`config.mk`:
```
export PLATFORM = asap7
export DESIGN_NAME = pwm_sine_multich
export DESIGN_NICKNAME = d
export VERILOG_FILES = /design/src/rtl/pwm_sine_pkg.sv /design/src/rtl/pwm_sine_chan.sv /design/src/rtl/pwm_sine_multich.sv
export SDC_FILE = /design/constraint.sdc
export NUM_CORES = 1
export LEC_CHECK = 0
export BUFFER_PORTS_ARGS = -buffer_cell BUFx4_ASAP7_75t_R
export CAP_MARGIN = 20
export CORE_MARGIN = 1
export CORE_UTILIZATION = 50
export CORNER = BC
export CTS_CLUSTER_SIZE = 25
export DETAILED_ROUTE_END_ITERATION = 10
export PLACE_DENSITY_LB_ADDON = 0.3
export SKIP_CTS_REPAIR_TIMING = 1
export SLEW_MARGIN = 0
export SYNTH_ARGS = -nofsm -noshare
export SYNTH_HDL_FRONTEND = slang
export SYNTH_HIERARCHICAL = 1
export SYNTH_MINIMUM_KEEP_SIZE = 0
export SYNTH_SLANG_ARGS = --single-unit
```
`constraint.sdc`:
```
# times in ps, capacitances in fF
create_clock -name clk -period 1340 [get_ports clk]
set_input_delay 268 -clock clk [delete_from_list [all_inputs] [get_ports clk]]
set_output_delay 268 -clock clk [all_outputs]
set_load 10 [all_outputs]
```
`src/rtl/pwm_sine_pkg.sv`:
```
// Shared helpers for the multi-channel sine PWM: index width,
// elaboration-time sine table values and modular index add.
package pwm_sine_pkg;

  function automatic int idx_w(input int steps);
    return (steps > 1) ? $clog2(steps) : 1;
  endfunction

  function automatic real sin_r(input real x);
    real pi;
    real a;
    real term;
    real sum;
    pi = 3.14159265358979323846;
    a = x;
    while (a > pi) a = a - 2.0 * pi;
    while (a < -pi) a = a + 2.0 * pi;
    term = a;
    sum = a;
    for (int i = 1; i < 14; i++) begin
      term = -term * a * a / real'((2 * i) * (2 * i + 1));
      sum = sum + term;
    end
    return sum;
  endfunction

  // Round half up; the small bias keeps exact .5 ties stable.
  function automatic int sine_val(
    input int k,
    input int r,
    input int steps
  );
    real pi;
    real half;
    real v;
    pi = 3.14159265358979323846;
    half = real'(1 << (r - 1));
    v = half + (half - 1.0) *
        sin_r(2.0 * pi * real'(k) / real'(steps));
    return $rtoi(v + 0.5 + 1.0e-6);
  endfunction

  function automatic int wrap_add(
    input int a,
    input int b,
    input int m
  );
    int s;
    s = a + b;
    return (s >= m) ? s - m : s;
  endfunction

endpackage

```
`src/rtl/pwm_sine_chan.sv`:
```
// One PWM channel: offset index lookup, duty register, output flop.
// PWM_SINE_AMP_EN adds the amp input and scaled duty.
module pwm_sine_chan
  import pwm_sine_pkg::*;
#(
  parameter int R     = 6,
  parameter int STEPS = 36,
  parameter int IW    = idx_w(STEPS)
) (
  input  logic          clk,
  input  logic          rst,
  input  logic          en,
  input  logic          bnd,
  input  logic [R-1:0]  cnt,
  input  logic [IW-1:0] step_nxt,
  input  logic [IW-1:0] off,
`ifdef PWM_SINE_AMP_EN
  input  logic [R-1:0]  amp,
`endif
  output logic          pwm
);

  localparam int MID  = 1 << (R - 1);
  localparam int MAXV = (1 << R) - 1;

  logic [R-1:0]  tbl [STEPS];
  logic [IW-1:0] off_eff;
  logic [IW-1:0] idx;
  logic [R-1:0]  duty_d;
  logic [R-1:0]  duty_q;

  for (genvar k = 0; k < STEPS; k++) begin : g_tbl
    localparam int V = sine_val(k, R, STEPS);
    assign tbl[k] = R'(V);
  end

  assign off_eff = (int'(off) >= STEPS) ? '0 : off;
  assign idx = IW'(wrap_add(int'(step_nxt), int'(off_eff), STEPS));

`ifdef PWM_SINE_AMP_EN
  always_comb begin : p_amp
    int d;
    int p;
    int v;
    d = int'(tbl[idx]) - MID;
    p = (d * int'(amp)) >>> (R - 1);
    v = MID + p;
    duty_d = '0;
    if (v > MAXV) duty_d = '1;
    else if (v > 0) duty_d = R'(v);
  end
`else
  assign duty_d = tbl[idx];
`endif

  // Duty only changes on a period boundary so pulses never split.
  always_ff @(posedge clk or posedge rst) begin
    if (rst) begin
      duty_q <= '0;
      pwm    <= 1'b0;
    end else begin
      if (bnd) duty_q <= duty_d;
      pwm <= en & (cnt < duty_q);
    end
  end

endmodule

```
`src/rtl/pwm_sine_multich.sv`:
```
// Multi-channel sine PWM: shared counter and step sequencer.
// Optional amplitude scaling via macro PWM_SINE_AMP_EN.
module pwm_sine_multich
  import pwm_sine_pkg::*;
#(
  parameter int R     = 6,
  parameter int STEPS = 36,
  parameter int CH    = 3,
  parameter int DIV_W = 5,
  localparam int IW   = idx_w(STEPS)
) (
  input  logic             clk,
  input  logic             rst,
  input  logic             en,
  input  logic [DIV_W-1:0] div,
  input  logic [CH*IW-1:0] phase_off,
`ifdef PWM_SINE_AMP_EN
  input  logic [R-1:0]     amp,
`endif
  output logic [CH-1:0]    pwm_out,
  output logic [IW-1:0]    step_idx,
  output logic             cycle_done
);

  logic [R-1:0]     cnt;
  logic [DIV_W-1:0] n;
  logic [DIV_W:0]   n_inc;
  logic [DIV_W:0]   div_eff;
  logic             bnd;
  logic             adv;
  logic             wrap;
  logic [IW-1:0]    step_nxt;

  assign bnd     = en & (cnt == '1);
  assign div_eff = (div == '0) ? (DIV_W+1)'(1) : {1'b0, div};
  assign n_inc   = {1'b0, n} + (DIV_W+1)'(1);
  // >= rather than == so a lowered div advances immediately.
  assign adv     = bnd & (n_inc >= div_eff);
  assign wrap    = adv & (step_idx == IW'(STEPS - 1));
  assign step_nxt = adv
    ? IW'(wrap_add(int'(step_idx), 1, STEPS))
    : step_idx;

  always_ff @(posedge clk or posedge rst) begin
    if (rst) begin
      cnt        <= '0;
      n          <= '0;
      step_idx   <= '0;
      cycle_done <= 1'b0;
    end else begin
      cycle_done <= wrap;
      if (en) cnt <= cnt + R'(1);
      if (bnd) begin
        n        <= adv ? '0 : n + DIV_W'(1);
        step_idx <= step_nxt;
      end
    end
  end

  for (genvar c = 0; c < CH; c++) begin : g_ch
    pwm_sine_chan #(
      .R     (R),
      .STEPS (STEPS),
      .IW    (IW)
    ) u_chan (
      .clk      (clk),
      .rst      (rst),
      .en       (en),
      .bnd      (bnd),
      .cnt      (cnt),
      .step_nxt (step_nxt),
      .off      (phase_off[c*IW +: IW]),
`ifdef PWM_SINE_AMP_EN
      .amp      (amp),
`endif
      .pwm      (pwm_out[c])
    );
  end

endmodule

```
Yosys cells after proc, flatten, opt, wreduce, memory -nomap -nowiden
Memory sizes are Yosys's and may differ from the RTL's. A register that Yosys moved wholly into a read port is not among the register bits.
Cells that the tools add are included.
{ "op_classes": {"n_reduce_logical": 1, "n_bitwise": 9, "mux": 10, "mul": 0, "shift": 0, "div": 0, "n_lt_le_gt_ge": 11, "eq_ne": 2, "addsub": 11} }
{ "ops": {"columns": ["op", "n"], "rows": [
  ["2-to-1 mux 6 bit", 8],
  ["greater-or-equal comparator 7 x 6 -> 1 bit (second input constant)", 4],
  ["subtractor 6 bit (second input constant)", 4],
  ["adder 6 x 6 -> 7 bit", 3],
  ["NOT 6 -> 7 bit", 3],
  ["greater-or-equal comparator 6 bit (second input constant)", 3],
  ["less-than comparator 6 bit", 3],
  ["equality test 6 bit (second input constant)", 2],
  ["2-to-1 mux 5 bit", 2],
  ["adder 6 x 1 -> 7 bit (second input constant)", 1],
  ["adder 5 x 1 -> 6 bit (second input constant)", 1],
  ["adder 6 x 1 -> 6 bit (second input constant)", 1],
  ["bitwise AND 1 bit", 6],
  ["greater-or-equal comparator 6 x 5 -> 1 bit", 1],
  ["adder 5 x 1 -> 5 bit (second input constant)", 1],
  ["logical NOT 5 bit", 1]
]} }
{ "word_totals": {"memories": 3, "output_inout_bits": 10, "ramBits": 0, "romBits": 1152, "latchBits": 0, "reg_bits": 21} }
{ "memory_table": {"columns": ["name", "words", "word_bits", "rd", "rd_ports_with_merged_regs", "wr", "line_no", "source"], "rows": [
  ["(no name shown)", 64, 6, 1, 1, 0, "pwm_sine_chan.sv:53", "assign duty_d = tbl[idx];"],
  ["(no name shown)", 64, 6, 1, 1, 0, "pwm_sine_chan.sv:53", null],
  ["(no name shown)", 64, 6, 1, 1, 0, "pwm_sine_chan.sv:53", null]
]} }

Logic depth before layout (Yosys ltp)
Gate-level depths: netlist of the first run.
{ "depth": {"depth_word": 9, "mapped_depth": 23} }

Modules after synthesis
Netlist of the first run, hierarchy kept.
{ "by_module_without_submodules": {"columns": ["module", "cells_per_inst", "seq_area_each_um2", "area_per_inst_um2", "instances"], "rows": [
  ["pwm_sine_chan (g_ch[1].u_chan ...)", 159, 2.654, 19.712, 2],
  ["pwm_sine_chan (g_ch[0].u_chan)", 185, 2.654, 21.476, 1],
  ["pwm_sine_multich", 141, 6.823, 18.604, 1]
]} }

Worst setup path before layout of the first run
No wires, ideal clock.
{ "synth_path": {"kind": "in2reg", "from": "in div[0]", "to": "reg g_ch[0].u_chan.duty_q[3]", "arrival_ps": 749.6, "setup_time_ps": 5.9, "path_stages": 20, "n_path_buf": 1, "setup_slack_ps": 584.4, "required_time_ps": 1334.1, "cell_sequence": "OR3x1 > OA211x2 > OR3x1 > OA211x2 > NOR2x1 > BUFx6f > XNOR2x1 > INVx1 > OR3x4 > FAx1 > OA211x2 > AO32x1 > OR2x2 > AOI211x1 > OR4x1 > OA21x2 > AND2x2 > OA211x2 > AO221x1 > OA211x2"} }
{ "synth_between": {"elab_chain_len": 9, "elab_cells_between_ends": 10} }
{ "synth_lines": {"columns": ["item", "line_no", "source"], "rows": [
  ["start, declared", "pwm_sine_multich.sv:15", "input logic [DIV_W-1:0] div,"],
  ["logical NOT 5 bit", "pwm_sine_multich.sv:35", "assign div_eff = (div == '0) ? (DIV_W+1)'(1) : {1'b0, div};"],
  ["2-to-1 mux 5 bit (*)", "pwm_sine_multich.sv:35", null],
  ["greater-or-equal comparator 6 x 5 -> 1 bit (*)", "pwm_sine_multich.sv:38", "assign adv = bnd & (n_inc >= div_eff);"],
  ["bitwise AND 1 bit (*)", "pwm_sine_multich.sv:38", null],
  ["2-to-1 mux 6 bit (*)", "pwm_sine_multich.sv:41", "? IW'(wrap_add(int'(step_idx), 1, STEPS))"],
  ["net step_nxt[0]", "pwm_sine_multich.sv:32", "logic [IW-1:0] step_nxt;"],
  ["adder 6 x 6 -> 7 bit (*)", "pwm_sine_pkg.sv:49", "s = a + b;"],
  ["subtractor 6 bit or greater-or-equal comparator 7 x 6 -> 1 bit (tied branches)", "pwm_sine_pkg.sv:50", "return (s >= m) ? s - m : s;"],
  ["2-to-1 mux 6 bit (*)", "pwm_sine_pkg.sv:50", null],
  ["NOT 6 -> 7 bit (not written as such) (*)", "pwm_sine_chan.sv:53", null],
  ["end, declared", "pwm_sine_chan.sv:30", "logic [R-1:0] duty_q;"]
]} }
The timed path passes the listed nets; every way through them passes the cells marked *.
A chain may end at the register's enable or synchronous reset.

Worst setup path after layout of the first run
Ends and elaborated chain as after synthesis.

==> flow_summary_export.csv, run 1 <==
group,metric,value,unit
sta,rsz0062_at_grt,"false",
clocking,cts-buffers-inserted,5,
sta,drv_slew,0,
yosys,yosysSeqAreaShare,0.186,
run,maxCapViolations,0,
power_and_ir_drop,p_per_area,6630,mW/mm²
yosys,synth-seq-cells,39,
clocking,clockRootBuffer,"BUFx4",
setup_path,worstPathRequired,1377,ps
sta,finClkSkew,2.77,ps
yosys,yosys_warnings,35,
global_routing,grt_max_degree,30,
detailed_routing,via_count,5995,
cells_and_area,area_growth,7.10,%
detailed_routing,finalWirelength,1460,µm
floorplanning,fp.dieArea,213,µm²
clocking,tritoncts,"done",
power_and_ir_drop,ir_worst_vdd,1290,µV
yosys,syn_area,79.5,µm²
yosys,avgSynthCellArea,0.123,µm²
placement,place_congestion,0.551,
clocking,worst_setup_hold_path_clk_slew,18,ps
sta,slew_headroom,0.507,
floorplanning,ios,36,
global_routing,first_global_vias,5625,
detailed_routing,wl_per_cell,1.85,µm
power_and_ir_drop,total_power,0.564,mW
setup_path,path_delay_family,"compound AO/OA/AOI/OAI gates",
sta,hold_viol,0,
worst_hold_path,hold_path.class,"flop to flop",
sta,fmax,1.26,GHz
clocking,cts.sinks,39,
floorplanning,initial_core_util,0.509,
sta,setup_slack,547,ps
setup_path,start_kind,"input port",
global_routing,grt_pass1_wl,2490,µm
yosys,syn_inst,644,
yosys,ys_top_cells_by_area,"DFFASRHQNx1 (19%), XNOR2x2 (7.3%), AO21x1 (5.9%), OA211x2 (5.9%), NAND2x1 (4.0%)",
yosys,yosys.area.top_type,"DFFASRHQNx1",
clocking,h-tree-depth,2,
floorplanning,die_y,14.6,µm
cells_and_area,drive_gt1_frac,0.395,
yosys,synth_cell_types,51,
detailed_routing,drtAntennaViolNets,0,
clocking,clk_latency,42,ps
setup_path,worstPathArrival,829,ps
sta,fin_crit_sh,0.591,
floorplanning,die_w,14.6,µm
setup_path,cp_max_fo,15,
setup_path,crit_top_cell,"OA211x2",
sta,setup_viol,0,
setup_path,crit_chain,"BUFx4, OR3x1, OA211x2, OR3x1, OA211x2, NOR2x1, XNOR2x1, INVx1, OR3x4, FAx1, OA211x2, AO32x1, OR2x2, AOI211x1, OR4x1, OA21x2, AND2x2, OA211x2, AO221x1, OA211x2",
detailed_routing,drt-pass1-iter-count,4,
sta,tns,0,ps
yosys,synth-async-reset-ratio,1.00,
setup_path,max_stage_delay,65,ps
cells_and_area,layout_common_cells,"INVx1 (68), AO21x1 (54), OA211x2 (40), BUFx4 (40)",
setup_path,crit_type,"input port to flop",
placement,dpl.hpwl,1170,µm
clocking,cts_buffer_depth,2,
cells_and_area,layout_commonest_cell,"INVx1",
setup_path,crit_slowest_cell,"XNOR2x1",
global_routing,track_usage,0.0849,
run_status,status,"complete, no violations",
setup_path,critPathCaptureType,"flop",
yosys,ys.flop_type,"DFFASRHQNx1",
detailed_routing,drc_errors,0,
yosys,synth_top_area_frac,0.186,
floorplanning,core_area,156,µm²
placement,pre_cts_slack,511,ps
detailed_routing,drt_iter0_drc,188,
sta,worstMarginPinSlew,158,ps
power_and_ir_drop,leakagePower,54.0,nW
cells_and_area,antennaDiodeCount,0,
sta,layout_min_cycle_time,793,ps
cells_and_area,nets,727,
global_routing,grt_overflow,0,
sta,holdWs,38.9,ps
floorplanning,fp-row-count,46,
placement,port_buffers,35,
setup_path,critical_path_buf_inv_count,2,
detailed_routing,vias_per_cell,7.60,
area by class of cell:
class	instances	area, µm²
fillers	841	71.1
multi-input cells	507	58.6
flip-flops and latches	39	14.8
repair buffers	35	3.57
inverters	70	3.12
well taps	92	2.68
tie cells	39	1.71
clock buffers	5	0.510
clock inverters	2	0.160
cell families (layout without fill, tap and decap cells):
family / after synthesis / count (layout) / share of synthesized area
buf+inv: 94 / 112 / 0.0746
xor+xnor: 52 / 52 / 0.105
simple gates: 209 / 209 / 0.258
other cells: 4 / 39 / 0.00220
fa+ha+maj: 22 / 22 / 0.0400
flops: 39 / 39 / 0.186
compound gates: 224 / 224 / 0.334
sequential cells by signal (all words and copies together), names as in the netlist:
register            flops
n                       5
g_ch.u_chan/duty_q     18
cnt                     6
step_idx                6
g_ch.u_chan/pwm         3
cycle_done              1
synthesized netlist by cell type, types with 5 or more instances:
cell type	number
INVx1	68
AO21x1	54
OA211x2	40
DFFASRHQNx1	39
NAND2x1	36
XNOR2x2	36
AND2x2	32
OR3x1	29
NOR2x1	28
OA21x2	25
OAI21x1	25
AND3x1	21
OR2x2	19
AOI21x1	18
MAJx2	18
AO32x1	16
XOR2x2	14
BUFx2	11
BUFx6f	9
AO221x1	7
OR4x1	7
OR3x2	6
OR3x4	6
AND4x1	5
AND4x2	5
AO22x1	5
AOI211x1	5
AOI22x1	5
stage by stage:
step / area (µm²) / utilization / std cells
3_3_place_gp: 84.5 / 0.541 / 782
3_5_place_dp: 84.5 / 0.541 / 782
2_1_floorplan: 81.0 / - / 679
5_1_grt: 85.1 / 0.545 / 789
4_1_cts: 85.1 / 0.545 / 789
6_report: 85.1 / 0.545 / 789
metal layers:
layer,vias up,global-route usage,routed length [µm]
M4,31,0.0125,115
M1,2369,-,-
M7,-,0,0
M2,3308,0.193,544
M6,0,0,0
M3,287,0.188,779
M5,0,0.0129,23
path summary, 6_finish.rpt:
kind                            slack, ps                startpoint                        to  cells after the start
worst min-delay path                   39  g_ch[2].u_chan/duty_q[4]  g_ch[2].u_chan/duty_q[4]                      1
worst min register to register         39  g_ch[2].u_chan/duty_q[4]  g_ch[2].u_chan/duty_q[4]                      1
worst max register to register        685                      n[2]  g_ch[0].u_chan/duty_q[3]                     20
worst max-delay path                  547                    div[0]  g_ch[0].u_chan/duty_q[3]                     20
min in group asynchronous             240                       rst  g_ch[1].u_chan/duty_q[3]                      2
max in group asynchronous            1062                       rst               step_idx[5]                      2
power by group:
group | total, mW | internal (mW) | leakage [nW] | switching (mW)
clock network | 0.0245 | 0.00983 | 0.495 | 0.0147
logic | 0.456 | 0.222 | 49.0 | 0.234
registers | 0.0838 | 0.0662 | 4.49 | 0.0176
total | 0.564 | 0.298 | 54.0 | 0.266
No activity file was read; power rests on OpenSTA's default activity.
==> run 2, diff against run 1 <==
==> constraint.sdc (replaced) <==
# times in ps, capacitances in fF
create_clock -name clk -period 720 [get_ports clk]
set_input_delay 144 -clock clk [delete_from_list [all_inputs] [get_ports clk]]
set_output_delay 144 -clock clk [all_outputs]
set_load 10 [all_outputs]
==> run 2 against run 1 <==
Against the previous run:
- final area rose by 0.60%
- non-clock buffer count rose by 3
- combinational power rose by 86%
- first-iteration DRC count fell by 18%
- sequential power rose by 85%
- setup slack got worse by 420 ps
- die area did not move
==> flow_summary_export.csv, run 2 (synthesis gave the netlist of run 1 again) <==
group,metric,value,unit
run_status,status,"complete, no violations",
clocking,tritoncts,"done",
cells_and_area,area_growth,7.74,%
floorplanning,ios,36,
sta,fmax,1.68,GHz
worst_hold_path,hold_path.class,"flop to flop",
placement,place_congestion,0.561,
placement,dp.cells,785,
sta,slew_headroom,0.502,
sta,hold_viol,0,
clocking,cts-buffers-inserted,5,
global_routing,first_global_vias,5504,
setup_path,cp_max_fo,15,
detailed_routing,wl_m3,792,µm
detailed_routing,wl_per_cell,1.85,µm
setup_path,r2r_slack,143,ps
power_and_ir_drop,power_frac_comb,0.800,
sta,tns,0,ps
power_and_ir_drop,p_per_area,12400,mW/mm²
power_and_ir_drop,p_clk_frac,0.053,
clocking,cts_buffer_depth,2,
placement,port_buffers,35,
clocking,clk_latency,42,ps
cells_and_area,final_cells,793,
cells_and_area,nets,730,
global_routing,grt_overflow,0,
global_routing,track_usage,0.0839,
clocking,h-tree-depth,2,
detailed_routing,drc_errors,0,
detailed_routing,via_count,6047,
placement,dpl.hpwl,1170,µm
power_and_ir_drop,intPower,0.565,mW
floorplanning,die_y,14.6,µm
power_and_ir_drop,pwr-share-seq,0.147,
clocking,worst_setup_hold_path_clk_slew,18,ps
power_and_ir_drop,leakagePower,54.6,nW
cells_and_area,largest_reg_flops,18,
setup_path,crit_type,"input port to flop",
run,maxCapViolations,0,
detailed_routing,drt-pass1-iter-count,4,
sta,fin_crit_sh,0.824,
detailed_routing,finalWirelength,1470,µm
detailed_routing,vias_per_cell,7.63,
floorplanning,initial_core_util,0.509,
detailed_routing,wl_m4,104,µm
cells_and_area,drive_gt1_frac,0.398,
sta,finClkSkew,2.39,ps
detailed_routing,wl_m2,551,µm
power_and_ir_drop,swShare,0.467,
cells_and_area,regMostFlops,"g_ch.u_chan/duty_q",
floorplanning,fp.dieArea,213,µm²
power_and_ir_drop,ir_worst_vdd,2790,µV
floorplanning,die_w,14.6,µm
sta,rsz0062_at_grt,"false",
clocking,cts.sinks,39,
sta,layout_min_cycle_time,594,ps
power_and_ir_drop,switchingPower,0.496,mW
detailed_routing,drt_iter0_drc,154,
cells_and_area,layout_common_cells,"INVx1 (68), AO21x1 (54), OA211x2 (40), BUFx4 (40)",
cells_and_area,antennaDiodeCount,0,
sta,worstMarginPinSlew,159,ps
power_and_ir_drop,total_power,1.06,mW
floorplanning,core_area,156,µm²
sta,setup_viol,0,
sta,drv_slew,0,
cells_and_area,reg_top3,"g_ch.u_chan/duty_q (18), cnt (6), step_idx (6)",
clocking,clockRootBuffer,"BUFx4",
detailed_routing,drtAntennaViolNets,0,
cells_and_area,layout_commonest_cell,"INVx1",
setup_path,critPathCaptureType,"flop",
setup_path,start_kind,"input port",
floorplanning,fp-row-count,46,
global_routing,grt_max_degree,30,
setup_path,worstPathRequired,758,ps
global_routing,grt_pass1_wl,2460,µm
setup_path,worstPathArrival,632,ps
run 2: cell types whose count changed in the layout (fill, tap and decap cells not counted):
cell    change
INVx5       +1
INVx4       -1
BUFx12      +1
BUFx3       +3
run 2: stage by stage:
stage	hold slack (ps)	utilization	cell area [µm²]	setup WS, ps
final	38.1	0.548	85.7	126
after floorplan	36.5	-	81.0	88.4
after global routing	39.8	0.548	85.7	116
after detailed placement	38.4	0.542	84.7	88.1
after CTS	38.4	0.548	85.7	131
after global placement	38.5	0.542	84.7	94.6
run 2: layout make-up:
type / instances / area, µm²
clock buffer: 6 / 0.744
clock inverter: 2 / 0.175
fill: 838 / 70.6
inverter: 70 / 3.12
multi-input combinational: 507 / 58.6
sequential: 39 / 14.8
tap: 92 / 2.68
tie: 39 / 1.71
timing repair buffer: 38 / 3.83
run 2: critical path, stage by stage:
cell and delay [ps]:
BUFx4 18, INVx1 13, AOI21x1 10, AO221x1 23, OR3x1 20, OA211x2 37, NOR2x1 20, XNOR2x1 20
INVx1 9, OR3x4 34, FAx1 31, OA211x2 28, AO32x1 20, OR2x2 20, AOI211x1 32, OR4x1 34
OA21x2 15, AND2x2 24, OA211x2 31, AO221x1 22, OA211x2 22
run 2: power by group through the flow:
stage / clock network (mW) / logic (mW) / registers (mW)
3_3_place_gp: 0 / 0.839 / 0.157
5_1_grt: 0.0599 / 0.883 / 0.158
3_5_place_dp: 0 / 0.847 / 0.158
4_1_cts: 0.0573 / 0.848 / 0.156
6_report: 0.0565 / 0.849 / 0.155
2_1_floorplan: 0 / 0.790 / 0.147
run 2: final timing paths:
path	from	to	depth (start not counted)
worst max-delay path	div[2]	g_ch[0].u_chan/duty_q[3]	21
worst min-delay path	g_ch[1].u_chan/duty_q[4]	g_ch[1].u_chan/duty_q[4]	1
worst max register to register	n[2]	g_ch[0].u_chan/duty_q[3]	20
worst min register to register	g_ch[1].u_chan/duty_q[4]	g_ch[1].u_chan/duty_q[4]	1
max in group asynchronous	rst	cycle_done	2
min in group asynchronous	rst	g_ch[1].u_chan/pwm	2
run 2: layer usage:
layer / vias to the layer above / track usage / share of wire
M1: 2376 / - / -
M2: 3397 / 0.192 / 0.38
M3: 249 / 0.186 / 0.54
M4: 25 / 0.0120 / 0.071
M5: 0 / 0.0127 / 0.013
M6: 0 / 0 / 0
M7: - / 0 / 0
==> run 3, diff against run 2 <==
==> constraint.sdc (replaced) <==
# times in ps, capacitances in fF
create_clock -name clk -period 595 [get_ports clk]
set_input_delay 119 -clock clk [delete_from_list [all_inputs] [get_ports clk]]
set_output_delay 119 -clock clk [all_outputs]
set_load 10 [all_outputs]
==> run 3 against run 2 <==
Against the previous run:
- via count unchanged
- clock skew fell by 0.18 ps
- setup slack worse by 91 ps
- wire length increased by 1.2%
- critical path depth is 1 lower
- combinational power is 22% higher
- sequential share of layout area fell by 0.20 points
- power increased by 22%
- utilization rose by 0.64 points
- first-iteration DRC count up 29%
- global-route usage grew 0.11 points
- critical endpoint unchanged
==> flow_summary_export.csv, run 3 (synthesis gave the netlist of run 1 again) <==
group,metric,value,unit
run_status,status,"complete, no violations",
cells_and_area,antennaDiodeCount,0,
power_and_ir_drop,intPower,0.695,mW
cells_and_area,nets,742,
floorplanning,die_w,14.6,µm
detailed_routing,vias_per_cell,7.51,
cells_and_area,postLayoutCoreUtil,0.555,
detailed_routing,drc_errors,0,
sta,hold_viol,0,
cells_and_area,area_growth,9.00,%
power_and_ir_drop,power_frac_comb,0.803,
power_and_ir_drop,p_per_area,14900,mW/mm²
cells_and_area,layout_common_cells,"INVx1 (68), AO21x1 (54), OA211x2 (40), BUFx4 (40)",
power_and_ir_drop,pwr-share-seq,0.145,
detailed_routing,wl_per_cell,1.84,µm
detailed_routing,drt-pass1-iter-count,4,
placement,place_congestion,0.539,
clocking,clk_latency,42,ps
cells_and_area,layout_commonest_cell,"INVx1",
clocking,cts_buffer_depth,2,
cells_and_area,drive_gt1_frac,0.410,
power_and_ir_drop,p_clk_frac,0.052,
global_routing,first_global_vias,5493,
floorplanning,die_y,14.6,µm
cells_and_area,largest_reg_flops,18,
detailed_routing,wl_m2,565,µm
placement,pre_cts_slack,9.12,ps
power_and_ir_drop,ir_worst_vdd,3020,µV
clocking,cts-buffers-inserted,5,
sta,finClkSkew,2.21,ps
sta,fmax,1.79,GHz
sta,rsz0062_at_grt,"false",
clocking,cts.sinks,39,
global_routing,grt_overflow,0,
cells_and_area,final_cells,805,
worst_hold_path,hold_path.class,"flop to flop",
floorplanning,fp.dieArea,213,µm²
setup_path,cp_max_fo,11,
placement,dpl.hpwl,1200,µm
floorplanning,core_area,156,µm²
detailed_routing,finalWirelength,1490,µm
sta,setup_viol,0,
cells_and_area,reg_top3,"g_ch.u_chan/duty_q (18), cnt (6), step_idx (6)",
setup_path,crit_type,"flop to flop",
sta,slew_headroom,0.528,
clocking,clockRootBuffer,"BUFx4",
setup_path,worstPathRequired,623,ps
power_and_ir_drop,leakagePower,55.6,nW
run,maxCapViolations,0,
detailed_routing,drt_iter0_drc,199,
setup_path,critPathCaptureType,"flop",
sta,drv_slew,0,
detailed_routing,via_count,6047,
cells_and_area,nFillCells,860,
global_routing,track_usage,0.0850,
sta,setup_slack,35.6,ps
sta,holdWs,40.5,ps
sta,tns,0,ps
sta,worstMarginPinSlew,151,ps
setup_path,worstPathArrival,588,ps
clocking,tritoncts,"done",
power_and_ir_drop,total_power,1.30,mW
power_and_ir_drop,swShare,0.463,
cells_and_area,final_area,86.7,µm²
detailed_routing,drtAntennaViolNets,0,
detailed_routing,wl_m3,795,µm
floorplanning,ios,36,
floorplanning,fp-row-count,46,
placement,post_dp_cell_area,85.8,µm²
global_routing,grt_pass1_wl,2470,µm
cells_and_area,regMostFlops,"g_ch.u_chan/duty_q",
placement,port_buffers,35,
clocking,worst_setup_hold_path_clk_slew,17,ps
sta,fin_crit_sh,0.940,
power_and_ir_drop,switchingPower,0.600,mW
placement,dp.cells,797,
sta,layout_min_cycle_time,559,ps
floorplanning,initial_core_util,0.509,
detailed_routing,wl_m4,101,µm
clocking,h-tree-depth,2,
setup_path,start_kind,"flop",
global_routing,grt_max_degree,30,
-- run 3: cell count changes in the layout (fill, tap and decap cells not counted), sizes merged --
cell	before	now
INV	72	70
BUF	44	58
-- run 3: power groups by stage --
stage               clock, mW  combinational [mW]  sequential [mW]
finish                 0.0669                1.04            0.188
global route           0.0707                1.08            0.191
CTS                    0.0677                1.04            0.189
detailed placement          0                1.04            0.191
global placement            0                1.03            0.190
floorplan                   0               0.955            0.178
-- run 3: worst paths after layout --
path                                               start                       end  slack (ps)  cells past startpoint
max in group asynchronous                            rst               step_idx[4]         466                      2
worst max-delay path                                n[2]  g_ch[0].u_chan/duty_q[3]          36                     20
worst min-delay path            g_ch[2].u_chan/duty_q[4]  g_ch[2].u_chan/duty_q[4]          41                      1
min in group asynchronous                            rst        g_ch[2].u_chan/pwm          91                      2
worst min register to register  g_ch[2].u_chan/duty_q[4]  g_ch[2].u_chan/duty_q[4]          41                      1
worst max register to register                      n[2]  g_ch[0].u_chan/duty_q[3]          36                     20
-- run 3: metal layers --
| layer | vias up | part of all wire | global-route usage |
|---|---|---|---|
| M1 | 2402 | - | - |
| M3 | 283 | 0.54 | 0.188 |
| M2 | 3339 | 0.38 | 0.193 |
| M4 | 19 | 0.068 | 0.0103 |
| M7 | - | 0 | 0 |
| M5 | 4 | 0.013 | 0.0136 |
| M6 | 0 | 0.0013 | 0.00455 |
-- run 3: area by class of cell --
cell class                      instances  area [µm²]  area share
Clock buffer                            8       0.889      0.0103
Inverter                               70        3.12      0.0360
Multi-Input combinational cell        507        58.6       0.676
Sequential cell                        39        14.8       0.171
Tap cell                               92        2.68      0.0310
Tie cell                               39        1.71      0.0197
Timing Repair Buffer                   50        4.88      0.0564
-- run 3: critical path, stage by stage, from the launching register on --
cell and delay, ps:
DFFASRHQNx1 62, OR4x1 38, INVx1 15, FAx1 34, OR3x1 23, OA211x2 31
NOR2x1 15, XNOR2x2 25, INVx1 6, OR3x4 33, FAx1 29, OA211x2 27
AO32x1 21, OR2x2 20, XOR2x2 28, AND3x4 23, OA21x2 22, OA21x2 30
AO221x1 23, AO221x1 17, OA211x2 19
